`config.mk`:
```
export PLATFORM = asap7
export DESIGN_NAME = fifo_burst_writer_flat
export DESIGN_NICKNAME = d
export VERILOG_FILES = /design/src/rtl/fifo_burst_writer_if.sv /design/src/rtl/fifo_burst_writer.sv /design/src/flat_wrapper.sv
export SDC_FILE = /design/constraint.sdc
export NUM_CORES = 1
export LEC_CHECK = 0
export BUFFER_PORTS_ARGS = -buffer_cell BUFx2_ASAP7_75t_R
export CAP_MARGIN = 5
export CORE_MARGIN = 2
export CORE_UTILIZATION = 45
export CORNER = BC
export DETAILED_ROUTE_END_ITERATION = 6
export GPL_TIMING_DRIVEN = 0
export PLACE_DENSITY = 0.8
export SLEW_MARGIN = 20
export SYNTH_ARGS = -nofsm -noshare
export SYNTH_HDL_FRONTEND = slang
export SYNTH_SLANG_ARGS = --single-unit
```
`constraint.sdc`:
```
# times in ps, capacitances in fF
create_clock -name wr_clk_i -period 170 [get_ports wr_clk_i]
set_input_delay 34 -clock wr_clk_i [delete_from_list [all_inputs] [get_ports wr_clk_i]]
set_output_delay 34 -clock wr_clk_i [all_outputs]
set_load 2 [all_outputs]
```
`src/rtl/fifo_burst_writer_if.sv`:
```
// Bus bundle for the FIFO burst writer: command, upstream source, FIFO write port and status.
// The master modport is the writer's view; the slave modport is the surrounding logic.
interface fifo_burst_writer_if #(
  parameter int DWIDTH = 8,
  parameter int AWIDTH = 4
);
  logic              cmd_valid_i;
  logic [AWIDTH:0]   cmd_len_i;
  logic              cmd_ready_o;
  logic              cmd_err_o;
  logic              src_valid_i;
  logic [DWIDTH-1:0] src_data_i;
  logic              src_ready_o;
  logic              abort_i;
  logic              wr_full_i;
  logic [AWIDTH-1:0] wr_usedw_i;
  logic              wr_req_o;
  logic [DWIDTH-1:0] wr_data_o;
  logic              busy_o;
  logic              done_o;
  logic              done_aborted_o;
  logic [AWIDTH:0]   done_cnt_o;

  modport master (
    input  cmd_valid_i, cmd_len_i, src_valid_i, src_data_i, abort_i, wr_full_i, wr_usedw_i,
    output cmd_ready_o, cmd_err_o, src_ready_o, wr_req_o, wr_data_o, busy_o, done_o,
    done_aborted_o, done_cnt_o
  );

  modport slave (
    output cmd_valid_i, cmd_len_i, src_valid_i, src_data_i, abort_i, wr_full_i, wr_usedw_i,
    input  cmd_ready_o, cmd_err_o, src_ready_o, wr_req_o, wr_data_o, busy_o, done_o,
    done_aborted_o, done_cnt_o
  );
endinterface

```
`src/rtl/fifo_burst_writer.sv`:
```
// Write-port master for the dual-clock FIFO: reserves space for a whole burst up front,
// then streams the burst from a valid/ready source into registered wr_req/wr_data.
module fifo_burst_writer #(
  parameter int DWIDTH = 8,
  parameter int AWIDTH = 4
) (
  input logic                 wr_clk_i,
  input logic                 aclr_i,
  fifo_burst_writer_if.master bus
);
  typedef enum logic [2:0] {
    S_IDLE   = 3'd0,
    S_SETTLE = 3'd1,
    S_CHECK  = 3'd2,
    S_WRITE  = 3'd3,
    S_DONE   = 3'd4
  } state_t;

  localparam logic [AWIDTH:0] CAP_C  = {1'b1, {AWIDTH{1'b0}}};
  localparam logic [AWIDTH:0] ONE_C  = {{AWIDTH{1'b0}}, 1'b1};
  localparam logic [AWIDTH:0] ZERO_C = {(AWIDTH+1){1'b0}};

  state_t            state_r, state_nxt_s;
  logic [AWIDTH:0]   len_r, len_nxt_s, cnt_r, cnt_nxt_s, free_s, done_cnt_r;
  logic              accept_s, src_ready_s, cmd_err_nxt_s, abort_hit_s, enter_done_s;
  logic              cmd_err_r, wr_req_r, done_r, done_aborted_r;
  logic [DWIDTH-1:0] wr_data_r;

  // A full FIFO reports usedw=0, so full must force free space to zero.
  assign free_s       = bus.wr_full_i ? ZERO_C : (CAP_C - {1'b0, bus.wr_usedw_i});
  assign enter_done_s = (state_nxt_s == S_DONE) && (state_r != S_DONE);

  // State register.
  always_ff @(posedge wr_clk_i or posedge aclr_i) begin
    if (aclr_i) begin
      state_r <= S_IDLE;
    end else begin
      state_r <= state_nxt_s;
    end
  end

  // Next-state, source handshake and counter update.
  always_comb begin
    state_nxt_s   = state_r;
    len_nxt_s     = len_r;
    cnt_nxt_s     = cnt_r;
    accept_s      = 1'b0;
    src_ready_s   = 1'b0;
    cmd_err_nxt_s = 1'b0;
    abort_hit_s   = 1'b0;
    case (state_r)
      S_IDLE: begin
        if (bus.cmd_valid_i) begin
          len_nxt_s = bus.cmd_len_i;
          if ((bus.cmd_len_i != ZERO_C) && (bus.cmd_len_i <= CAP_C)) begin
            state_nxt_s = S_SETTLE;
          end else begin
            cmd_err_nxt_s = 1'b1;
          end
        end else begin
          state_nxt_s = S_IDLE;
        end
      end
      S_SETTLE: begin
        if (bus.abort_i) begin
          abort_hit_s = 1'b1;
          state_nxt_s = S_DONE;
        end else begin
          state_nxt_s = S_CHECK;
        end
      end
      S_CHECK: begin
        if (bus.abort_i) begin
          abort_hit_s = 1'b1;
          state_nxt_s = S_DONE;
        end else if (free_s >= len_r) begin
          state_nxt_s = S_WRITE;
        end else begin
          state_nxt_s = S_CHECK;
        end
      end
      S_WRITE: begin
        if (bus.abort_i) begin
          abort_hit_s = 1'b1;
          state_nxt_s = S_DONE;
        end else begin
          src_ready_s = 1'b1;
          if (bus.src_valid_i) begin
            accept_s  = 1'b1;
            cnt_nxt_s = cnt_r + ONE_C;
            if ((cnt_r + ONE_C) == len_r) begin
              state_nxt_s = S_DONE;
            end else begin
              state_nxt_s = S_WRITE;
            end
          end else begin
            state_nxt_s = S_WRITE;
          end
        end
      end
      S_DONE: begin
        cnt_nxt_s   = ZERO_C;
        state_nxt_s = S_IDLE;
      end
      default: begin
        cnt_nxt_s   = ZERO_C;
        state_nxt_s = S_IDLE;
      end
    endcase
  end

  // Datapath and registered status outputs.
  always_ff @(posedge wr_clk_i or posedge aclr_i) begin
    if (aclr_i) begin
      len_r          <= ZERO_C;
      cnt_r          <= ZERO_C;
      cmd_err_r      <= 1'b0;
      wr_req_r       <= 1'b0;
      wr_data_r      <= {DWIDTH{1'b0}};
      done_r         <= 1'b0;
      done_aborted_r <= 1'b0;
      done_cnt_r     <= ZERO_C;
    end else begin
      len_r          <= len_nxt_s;
      cnt_r          <= cnt_nxt_s;
      cmd_err_r      <= cmd_err_nxt_s;
      wr_req_r       <= accept_s;
      done_r         <= enter_done_s;
      done_aborted_r <= enter_done_s & abort_hit_s;
      if (accept_s) begin
        wr_data_r <= bus.src_data_i;
      end else begin
        wr_data_r <= wr_data_r;
      end
      if (enter_done_s) begin
        done_cnt_r <= cnt_nxt_s;
      end else begin
        done_cnt_r <= done_cnt_r;
      end
    end
  end

  assign bus.cmd_ready_o    = (state_r == S_IDLE);
  assign bus.src_ready_o    = src_ready_s;
  assign bus.busy_o         = (state_r != S_IDLE);
  assign bus.cmd_err_o      = cmd_err_r;
  assign bus.wr_req_o       = wr_req_r;
  assign bus.wr_data_o      = wr_data_r;
  assign bus.done_o         = done_r;
  assign bus.done_aborted_o = done_aborted_r;
  assign bus.done_cnt_o     = done_cnt_r;
endmodule
```
`src/flat_wrapper.sv`:
```
// flat-port wrapper written by rule: the top's interface ports become plain ports
module fifo_burst_writer_flat 
#(
  parameter int DWIDTH = 8,
  parameter int AWIDTH = 4
)
  (wr_clk_i, aclr_i, bus_cmd_valid_i, bus_cmd_len_i, bus_src_valid_i, bus_src_data_i, bus_abort_i, bus_wr_full_i, bus_wr_usedw_i, bus_cmd_ready_o, bus_cmd_err_o, bus_src_ready_o, bus_wr_req_o, bus_wr_data_o, bus_busy_o, bus_done_o, bus_done_aborted_o, bus_done_cnt_o);
  fifo_burst_writer_if #(.DWIDTH(DWIDTH), .AWIDTH(AWIDTH)) bus_i ();
  input logic wr_clk_i;
  input logic aclr_i;
  input wire logic [$bits(bus_i.cmd_valid_i)-1:0] bus_cmd_valid_i;
  input wire logic [$bits(bus_i.cmd_len_i)-1:0] bus_cmd_len_i;
  input wire logic [$bits(bus_i.src_valid_i)-1:0] bus_src_valid_i;
  input wire logic [$bits(bus_i.src_data_i)-1:0] bus_src_data_i;
  input wire logic [$bits(bus_i.abort_i)-1:0] bus_abort_i;
  input wire logic [$bits(bus_i.wr_full_i)-1:0] bus_wr_full_i;
  input wire logic [$bits(bus_i.wr_usedw_i)-1:0] bus_wr_usedw_i;
  output wire logic [$bits(bus_i.cmd_ready_o)-1:0] bus_cmd_ready_o;
  output wire logic [$bits(bus_i.cmd_err_o)-1:0] bus_cmd_err_o;
  output wire logic [$bits(bus_i.src_ready_o)-1:0] bus_src_ready_o;
  output wire logic [$bits(bus_i.wr_req_o)-1:0] bus_wr_req_o;
  output wire logic [$bits(bus_i.wr_data_o)-1:0] bus_wr_data_o;
  output wire logic [$bits(bus_i.busy_o)-1:0] bus_busy_o;
  output wire logic [$bits(bus_i.done_o)-1:0] bus_done_o;
  output wire logic [$bits(bus_i.done_aborted_o)-1:0] bus_done_aborted_o;
  output wire logic [$bits(bus_i.done_cnt_o)-1:0] bus_done_cnt_o;
  assign bus_i.cmd_valid_i = bus_cmd_valid_i;
  assign bus_i.cmd_len_i = bus_cmd_len_i;
  assign bus_i.src_valid_i = bus_src_valid_i;
  assign bus_i.src_data_i = bus_src_data_i;
  assign bus_i.abort_i = bus_abort_i;
  assign bus_i.wr_full_i = bus_wr_full_i;
  assign bus_i.wr_usedw_i = bus_wr_usedw_i;
  assign bus_cmd_ready_o = bus_i.cmd_ready_o;
  assign bus_cmd_err_o = bus_i.cmd_err_o;
  assign bus_src_ready_o = bus_i.src_ready_o;
  assign bus_wr_req_o = bus_i.wr_req_o;
  assign bus_wr_data_o = bus_i.wr_data_o;
  assign bus_busy_o = bus_i.busy_o;
  assign bus_done_o = bus_i.done_o;
  assign bus_done_aborted_o = bus_i.done_aborted_o;
  assign bus_done_cnt_o = bus_i.done_cnt_o;
  fifo_burst_writer #(.DWIDTH(DWIDTH), .AWIDTH(AWIDTH)) u_core (.wr_clk_i(wr_clk_i), .aclr_i(aclr_i), .bus(bus_i));
endmodule
```
# Yosys cells after proc, flatten, opt, wreduce, memory -nomap -nowiden
# Index checks and enable logic that the tools add are counted.
op_classes:
  add_sub_neg: 2
  mul: 0
  n_div: 0
  n_lt_le_gt_ge: 2
  n_eq_ne: 6
  n_shift: 0
  n_mux: 23
  bitwise_logic: 1
  reduce_logical: 8
ops:
  columns: ["op", "n"]
  rows:
  - ["$mux W3", 7]
  - ["$mux W5", 3]
  - ["$pmux W3 S4", 1]
  - ["$mux W1", 11]
  - ["$pmux W5 S2", 1]
  - ["$eq A3 B2 Y1 const B", 2]
  - ["$reduce_or A3 Y1", 2]
  - ["$add A5 B1 Y5 const B", 1]
  - ["$eq A5 B5 Y1", 1]
  - ["$ge A5 B5 Y1", 1]
  - ["$le A5 B5 Y1 const B", 1]
  - ["$reduce_bool A5 Y1", 1]
  - ["$sub A5 B4 Y5 const A", 1]
  - ["$eq A3 B1 Y1 const B", 1]
  - ["$eq A3 B3 Y1 const B", 1]
  - ["$logic_not A3 Y1", 1]
  - ["$ne A3 B3 Y1 const B", 1]
  - ["$reduce_bool A3 Y1", 1]
  - ["$logic_and A1 B1 Y1", 2]
  - ["$reduce_and A2 Y1", 1]
  - ["$and A1 B1 Y1", 1]
totals:
  ff_bits: 30
  latchBits: 0
  ram_bits: 0
  romBits: 0
  inputBits: 23
  output_inout_bits: 20
  elab_cells: 51
  memories: 0

# Longest topological paths before layout
# Gate-level depths: netlist of the first run.
depth:
  word_depth: 9
  depth_mapped: 8
  mapped_depth_nobuf: 6

# Worst setup path after synthesis of the first run
# Ideal clock, no wire load.
synth_timing:
  path_type: "reg-to-reg"
  start: "reg u_core.cnt_r[1]"
  end: "reg u_core.done_cnt_r[1] (netlist: u_core.bus.done_cnt_o[1])"
  setup_ps: 15.2
  arrival_time_ps: 176.1
  required_ps: 154.8
  path_slack_ps: -21.3
  stages_incl_launch_ff: 8
  path_buffers: 1
  synth_period_minus_slack_ps: 191.3
  cell_sequence: "DFFASRHQNx1 -> OR3x2 -> XNOR2x1 -> OA211x2 -> BUFx6f -> AOI21x1 -> INVx4 -> AOI22x1"
synth_between:
  elab_chain_len: 8
  elab_cells_between_ends: 11
  cone_classes: "add/sub (1); eq/ne (2); mux (7); reduce/logical (1)"
synth_lines:
  columns: ["item", "line_no", "rtl"]
  rows:
  - ["start: declaration", "fifo_burst_writer.sv:24", "logic [AWIDTH:0] len_r, len_nxt_s, cnt_r, cnt_nxt_s, free_s, done_cnt_r;"]
  - ["start signal: assignment", "fifo_burst_writer.sv:125", "cnt_r <= cnt_nxt_s;"]
  - ["$add A5 B1 Y5", "fifo_burst_writer.sv:91", "if ((cnt_r + ONE_C) == len_r) begin"]
  - ["$eq A5 B5 Y1", "fifo_burst_writer.sv:91", null]
  - ["$mux W3", "fifo_burst_writer.sv:91", null]
  - ["$mux W3", "fifo_burst_writer.sv:88", "if (bus.src_valid_i) begin"]
  - ["$mux W3", "fifo_burst_writer.sv:83", "if (bus.abort_i) begin"]
  - ["$pmux W3 S4", "fifo_burst_writer.sv:51", "case (state_r)"]
  - ["$eq A3 B3 Y1", "fifo_burst_writer.sv:31", "assign enter_done_s = (state_nxt_s == S_DONE) && (state_r != S_DONE);"]
  - ["$logic_and A1 B1 Y1", "fifo_burst_writer.sv:31", null]
  - ["net u_core.enter_done_s", "fifo_burst_writer.sv:25", "logic accept_s, src_ready_s, cmd_err_nxt_s, abort_hit_s, enter_done_s;"]
  - ["end signal: assignment", "fifo_burst_writer.sv:136", "done_cnt_r <= cnt_nxt_s;"]
  - ["end signal: assignment", "fifo_burst_writer.sv:138", "done_cnt_r <= done_cnt_r;"]
  - ["end: declaration", "fifo_burst_writer.sv:24", null]
# The timed path passes the listed nets, and every way through them passes these cells.
# A chain may end at the register's enable or synchronous reset.

# Worst setup path in the final report of the first run
layout_timing:
  start: "reg u_core.cnt_r[0]"
  end: "reg u_core.done_cnt_r[4] (netlist: u_core.bus.done_cnt_o[4])"
layout_between:
  elab_chain_len: 8
  elab_cells_between_ends: 11
  cone_classes: "add/sub (1); eq/ne (2); mux (7); reduce/logical (1)"
layout_lines:
  columns: ["item", "line_no"]
  rows:
  - ["$add A5 B1 Y5 *", "fifo_burst_writer.sv:90, fifo_burst_writer.sv:91"]
  - ["$eq A5 B5 Y1", "fifo_burst_writer.sv:91"]
  - ["$mux W3", "fifo_burst_writer.sv:91"]
  - ["$mux W3", "fifo_burst_writer.sv:88"]
  - ["$mux W3", "fifo_burst_writer.sv:83"]
  - ["$pmux W3 S4", "fifo_burst_writer.sv:51"]
  - ["$eq A3 B3 Y1", "fifo_burst_writer.sv:31"]
  - ["$logic_and A1 B1 Y1", "fifo_burst_writer.sv:31"]
# Every way passes the cells marked *; elsewhere a longest branch is shown, timed or not.

==> results_dict.tcl, run 1 <==
set metrics [dict create \
    pre_cts_ws_ps -29.1 \
    p_seq_frac 0.346 \
    dpl.hpwl_um 386 \
    start_util 0.476 \
    instances_no_fill 315 \
    reg2reg_slack_ps -26 \
    clkSinkCount 29 \
    synth_top_area_cell "DFFASRHQNx1" \
    skew_ps 3.48 \
    num_rows 26 \
    die-area_um2 129 \
    switching_power_uw 347 \
    synth.distinct_cells 33 \
    cts_tree "built" \
    ys_seq_area_frac 0.451 \
    power_density_mw_per_mm2 30800 \
    worstHoldEndpoint "u_core.bus.wr_data_o[5]$_DFFE_PP0P_" \
    grt_max_degree 30 \
    htreeDepth 2 \
    synthAdderAreaFrac 0.0216 \
    grt_overflow 0 \
    period_share 1.15 \
    area_growth_pct 33.5 \
    n_antenna_cell 0 \
    worst_slew_pin_slew_ps 179 \
    synth_top_flop_cell "DFFASRHQNx1" \
    dieWidth_um 11.4 \
    synthTopCellsByCount "32 x INVx1, 29 x DFFASRHQNx1, 19 x OA21x2" \
    setup_viol 14 \
    synth_comb_area_leader "compound AO/OA/AOI/OAI gates" \
    internal_power_uw 653 \
    violations "negative setup slack" \
    yosysMostFrequentCell "INVx1" \
    status "finished, violations left" \
    wl_per_cell_um 1.59 \
    worstSetupPathType "flip-flop to flip-flop" \
    fmax_ghz 5.11 \
    combPwrFrac 0.486 \
    start_kind "flip-flop" \
    p_leak_uw 0.0175 \
    port_buffers 42 \
    synth_area_leaders "DFFASRHQNx1 45%, OA21x2 8.0%, INVx1 5.7%, NAND2x1 5.0%, XNOR2x2 4.6%" \
    dp.cells 294 \
    synthArstFlopShare 1.00 \
    worstHoldStart "bus_src_data_i[5]" \
    grt_usage 0.0474 \
    rr_endpoint "u_core.bus.done_cnt_o[4]$_DFFE_PP0P_" \
    syn_area_um2 24.3 \
    dr.pass1.iters 4 \
    slew_headroom 0.440 \
    core-area_um2 51.2 \
    insertion_delay_ps 37 \
    hold-path-cell-count 2 \
    post_synth_xor_area_fraction 0.0731 \
    drive_above_1_share 0.452 \
    clock_path_buffers 2 \
    drv_slew 0 \
    synth-seq-cells 29 \
    finalWorstSetupSlack_ps -25.6 \
    ios 43 \
    ir_drop_mv 5.54 \
    die_y_um 11.4 \
    viasPerCell 5.89 \
    synth_compound_area_frac 0.187 \
    gp_congestion 0.541 \
    cap_violations 0 \
    crit_fanout 4 \
    finalHoldViolations 0 \
    drt_iter0_drc 28 \
    syn_inst 172 \
    min_path_type "input pin to flip-flop" \
    rsz0062_at_grt "yes" \
    synth_warnings 1 \
    drt-total-wl_um 502 \
    cp.arrival_ps 218 \
    cts_made_buffers 5 \
    synth_simple_gate_area_frac 0.177 \
    n_fill_cell 285 \
    clkPwrFrac 0.167 \
    root_buffer "BUFx2" \
    nNetsFinal 285 \
    fin_crit_ps 196 \
    endpoint_kind "flip-flop" \
    synth_top_area_frac 0.451 \
    r2r_cells 7 \
    p_sw_frac 0.347 \
    cp.required_ps 193 \
    cts.reportedPaths.clkPinSlew_ps 22 \
    first_global_vias 1621 \
    dr_total_vias 1856 \
    antenna_left 0 \
    grt_first_pass_wirelength_um 768 \
    r2r-start "u_core.cnt_r[0]$_DFF_PP0_" \
    route.detailed.drc 0 \
    avgSynthCellArea_um2 0.142 \
]
worst max-delay path, stage by stage, from the launching register on:
cell	delay, ps
DFFASRHQNx1	45
BUFx6f	16
OR3x2	26
BUFx3	15
OR5x1	30
XOR2x2	26
NAND2x1	9
AOI22x1	12
final cells by class:
cell class,count,area (um^2),area share
clock inverter,1,0.0729,0.00224
buffer,4,0.510,0.0157
timing repair buffer,57,4.53,0.139
tie,29,1.27,0.0390
clock buffer,7,0.612,0.0188
sequential,29,11.0,0.338
inverter,34,1.56,0.0480
multi-input combinational,102,11.4,0.352
tap,52,1.52,0.0466
kinds of logic after synthesis:
kind of cell | after synthesis
other | 1
DFF | 29
and+or+nand+nor | 45
xor gates and xnor gates | 11
adders and majority gates | 4
AOI/OAI and AO/OA | 42
buffers and inverters | 40
power by group through the flow:
stage / Clock (uW) / Sequential (uW) / Combinational, uW
final: 167 / 347 / 487
after global routing: 176 / 351 / 510
after CTS: 168 / 346 / 469
after detailed placement: 0 / 364 / 439
after global placement: 0 / 363 / 436
after floorplan: 0 / 357 / 335
sequential cells by signal, indices dropped and copies added, names as in the netlist:
signal / flops
u_core.bus.wr_data_o: 8
u_core.bus.done_cnt_o: 5
u_core.cnt_r: 5
u_core.len_r: 5
u_core.state_r: 2
u_core.bus.cmd_err_o: 1
u_core.bus.done_aborted_o: 1
u_core.bus.done_o: 1
u_core.bus.wr_req_o: 1
timing repair:
action / in CTS / in global routing
pin swaps: 10 / 5
setup buffers: 11 / 4
resized for setup: 7 / 8
hold buffers: 0 / 0
setup endpoints to repair: 27 / 15
placed cells by master, fill, tap and decap left out, types with 2 or more instances in the layout:
cell type	netlist	routed
OA21x2	19	19
DFFASRHQNx1	29	29
TIEHIx1	1	29
AO22x1	2	2
MAJx2	4	4
BUFx6f	2	5
OA211x2	2	2
INVx2	1	2
NAND2x1	14	13
NAND3x1	2	2
OR4x1	3	3
AND4x1	3	2
BUFx2	4	46
XOR2x2	3	3
AND2x2	3	3
AO21x1	11	11
XNOR2x2	7	7
INVx1	32	31
AOI21x1	2	2
OR2x2	2	2
BUFx3	0	16
NOR2x1	4	3
AOI22x1	3	3
OR3x1	2	2
AND3x1	8	6
per-stage QoR:
stage          area [um^2]  hold slack [ps]  setup TNS, ps  power (uW)   util
4_1_cts               31.8             7.05           -229         984  0.621
5_1_grt               32.5             6.26           -274        1040  0.635
6_report              32.5             8.14           -229        1000  0.635
2_1_floorplan         25.6             32.8           -148         692      -
3_3_place_gp          30.2             48.9           -225         798  0.589
3_5_place_dp          30.2             49.0           -241         803  0.589
routing by layer:
layer,track usage,vias to the layer above,wire length [um]
M6,0,0,0
M1,-,711,-
M3,0.0907,102,242
M5,0.0257,0,41
M4,0.0190,35,40
M2,0.0973,1008,177
M7,0,-,0
how the worst max path moves through the flow:
stage,slack (ps),start,end
2_1_floorplan,-21,u_core.cnt_r[1]$_DFF_PP0_,u_core.bus.done_cnt_o[1]$_DFFE_PP0P_
5_1_grt,-28,u_core.cnt_r[0]$_DFF_PP0_,u_core.bus.done_cnt_o[4]$_DFFE_PP0P_
6_report,-26,u_core.cnt_r[0]$_DFF_PP0_,u_core.bus.done_cnt_o[4]$_DFFE_PP0P_
3_5_place_dp,-29,u_core.cnt_r[1]$_DFF_PP0_,u_core.bus.done_cnt_o[3]$_DFFE_PP0P_
3_3_place_gp,-28,u_core.cnt_r[1]$_DFF_PP0_,u_core.bus.done_cnt_o[3]$_DFFE_PP0P_
4_1_cts,-24,u_core.cnt_r[0]$_DFF_PP0_,u_core.bus.done_cnt_o[4]$_DFFE_PP0P_
Note: power is estimated with default switching activity, not from simulation.
==> run 2, diff against run 1 <==
ABC_AREA = 0   (was not set)
PLACE_DENSITY = 0.77   (was 0.8)
clock period = 240 ps   (was 170 ps; I/O delays follow)
==> run 2 against run 1 <==
The flow now finishes without violations. Global-route usage is 0.30 points lower. Routed wire length fell by 9.4%. Clock skew shrank 0.69 ps. Sequential cell count unchanged. Critical path depth fell by 3. Combinational power is 37% lower. Critical path type is now flip-flop to primary output. Largest cell class unchanged.
==> results_dict.tcl, run 2 (synthesis results as in run 1) <==
set metrics [dict create \
    path_buf_inv 3 \
    setup_viol 0 \
    cts_tree "built" \
    ios 43 \
    rsz0062_at_grt "no" \
    grt_usage 0.0444 \
    cts_made_buffers 5 \
    status "finished clean" \
    gp_congestion 0.551 \
    min_path_type "input pin to flip-flop" \
    crit_family "flip-flops" \
    insertion_delay_ps 36 \
    cp.arrival_ps 158 \
    finalHoldViolations 0 \
    cp_num_cells 4 \
    die-area_um2 129 \
    first_global_vias 1583 \
    cp_slowest_cell "DFFASRHQNx1" \
    p_leak_uw 0.0155 \
    viasPerCell 5.64 \
    nNetsFinal 272 \
    fin_crit_ps 206 \
    crit_path_frequent_cell "BUFx2" \
    slew_headroom 0.458 \
    root_buffer "BUFx2" \
    ctsHoldBuffers 0 \
    largest_reg_flops 8 \
    layout_commonest_cell "BUFx2" \
    dp.cells 294 \
    reg2reg_slack_ps 37 \
    postCtsSetupBuffers 0 \
    grt_max_degree 30 \
    final.setup.tns_ps 0 \
    grt_first_pass_wirelength_um 722 \
    cpPeakStageDelay_ps 58 \
    htreeDepth 2 \
    path_cells "AND3x1 -> BUFx2 -> INVx1 -> BUFx2" \
    route.detailed.drc 0 \
    period_share 0.858 \
    cp.required_ps 192 \
    dpl.hpwl_um 378 \
    wl_m4_um 44 \
    worstHoldStart "bus_cmd_valid_i" \
    instances_no_fill 302 \
    fmax_ghz 4.86 \
    die_y_um 11.4 \
    core-area_um2 51.2 \
    drive_above_1_share 0.400 \
    port_buffers 42 \
    drt-total-wl_um 455 \
    pre_cts_ws_ps 37.0 \
    drt_iter0_drc 20 \
    grt_overflow 0 \
    rr_endpoint "u_core.bus.done_cnt_o[4]$_DFFE_PP0P_" \
    r2r_cells 7 \
    start_util 0.476 \
    finalWorstSetupSlack_ps 34.0 \
    endpoint_kind "primary output" \
    ir_drop_mv 4.14 \
    worst_slew_pin_slew_ps 173 \
    start_kind "flip-flop" \
    holdWs_ps 21.9 \
    wl_per_cell_um 1.51 \
    worstSetupPathType "flip-flop to primary output" \
    skew_ps 2.79 \
    crit_fanout 6 \
    clock_path_buffers 2 \
    dr_total_vias 1703 \
    cts.reportedPaths.clkPinSlew_ps 20 \
    wl_m2_um 164 \
    n_fill_cell 309 \
    hold-path-cell-count 2 \
    antenna_left 0 \
    clkSinkCount 29 \
    r2r-start "u_core.cnt_r[1]$_DFF_PP0_" \
    drv_slew 0 \
    power_density_mw_per_mm2 22900 \
    cap_violations 0 \
    n_antenna_cell 0 \
    area_growth_pct 27.5 \
    cts.repair.resized 0 \
    dr.pass1.iters 2 \
    dieWidth_um 11.4 \
    worstHoldEndpoint "u_core.bus.cmd_err_o$_DFF_PP0_" \
    final_cell_mix "52 x BUFx2, 32 x INVx1, 29 x DFFASRHQNx1, 29 x TIEHIx1, 19 x OA21x2" \
    num_rows 26 \
    m3_length_um 212 \
]
-- run 2: changes by cell type in the layout (fill, tap and decap cells not counted), sizes merged --
cell	delta
BUF	-12
INV	-1
-- run 2: layout make-up --
| type | instances | area, um^2 | share of cell area |
|---|---|---|---|
| plain buffers | 6 | 0.583 | 0.0188 |
| clock buffers | 8 | 0.904 | 0.0291 |
| inverters | 34 | 1.55 | 0.0498 |
| multi-input cells | 102 | 11.2 | 0.360 |
| flip-flops and latches | 29 | 11.0 | 0.354 |
| well taps | 52 | 1.52 | 0.0488 |
| tie cells | 29 | 1.27 | 0.0408 |
| repair buffers | 42 | 3.06 | 0.0986 |
-- run 2: worst reg2reg max path, stage by stage (launching register included) --
cell and delay (ps):
DFFASRHQNx1 58, OR3x2 35, XNOR2x1 16, OA211x2 26, BUFx6f 15, AOI21x1 17
INVx4 10, AOI22x1 12
-- run 2: per-layer routing --
layer	global-route usage	part of all wire	vias to the layer above
M1	-	-	686
M2	0.0856	0.36	892
M3	0.0871	0.47	96
M4	0.0225	0.097	29
M5	0.0228	0.077	0
M6	0	0	0
M7	0	0	-
-- run 2: how the worst max path moves through the flow --
| stage | from | endpoint |
|---|---|---|
| 6_report | u_core.state_r[0]$_DFF_PP0_ | bus_busy_o |
| 3_3_place_gp | bus_abort_i | u_core.bus.done_cnt_o[2]$_DFFE_PP0P_ |
| 3_5_place_dp | bus_abort_i | u_core.bus.done_cnt_o[2]$_DFFE_PP0P_ |
| 5_1_grt | u_core.state_r[0]$_DFF_PP0_ | bus_busy_o |
| 4_1_cts | u_core.state_r[0]$_DFF_PP0_ | bus_busy_o |
| 2_1_floorplan | u_core.cnt_r[1]$_DFF_PP0_ | u_core.bus.done_cnt_o[1]$_DFFE_PP0P_ |
-- run 2: power breakdown --
group          internal (uW)  switching [uW]  leakage (uW)
registers                217            34.6       0.00319
clock network           89.1            62.5      0.000718
logic                    169             137        0.0116
-- run 2: metrics by stage --
stage	utilization	instance area (um^2)	power, uW
floorplan	-	25.6	490
global placement	0.589	30.2	564
detailed placement	0.589	30.2	567
CTS	0.607	31.1	717
global route	0.607	31.1	738
finish	0.607	31.1	710
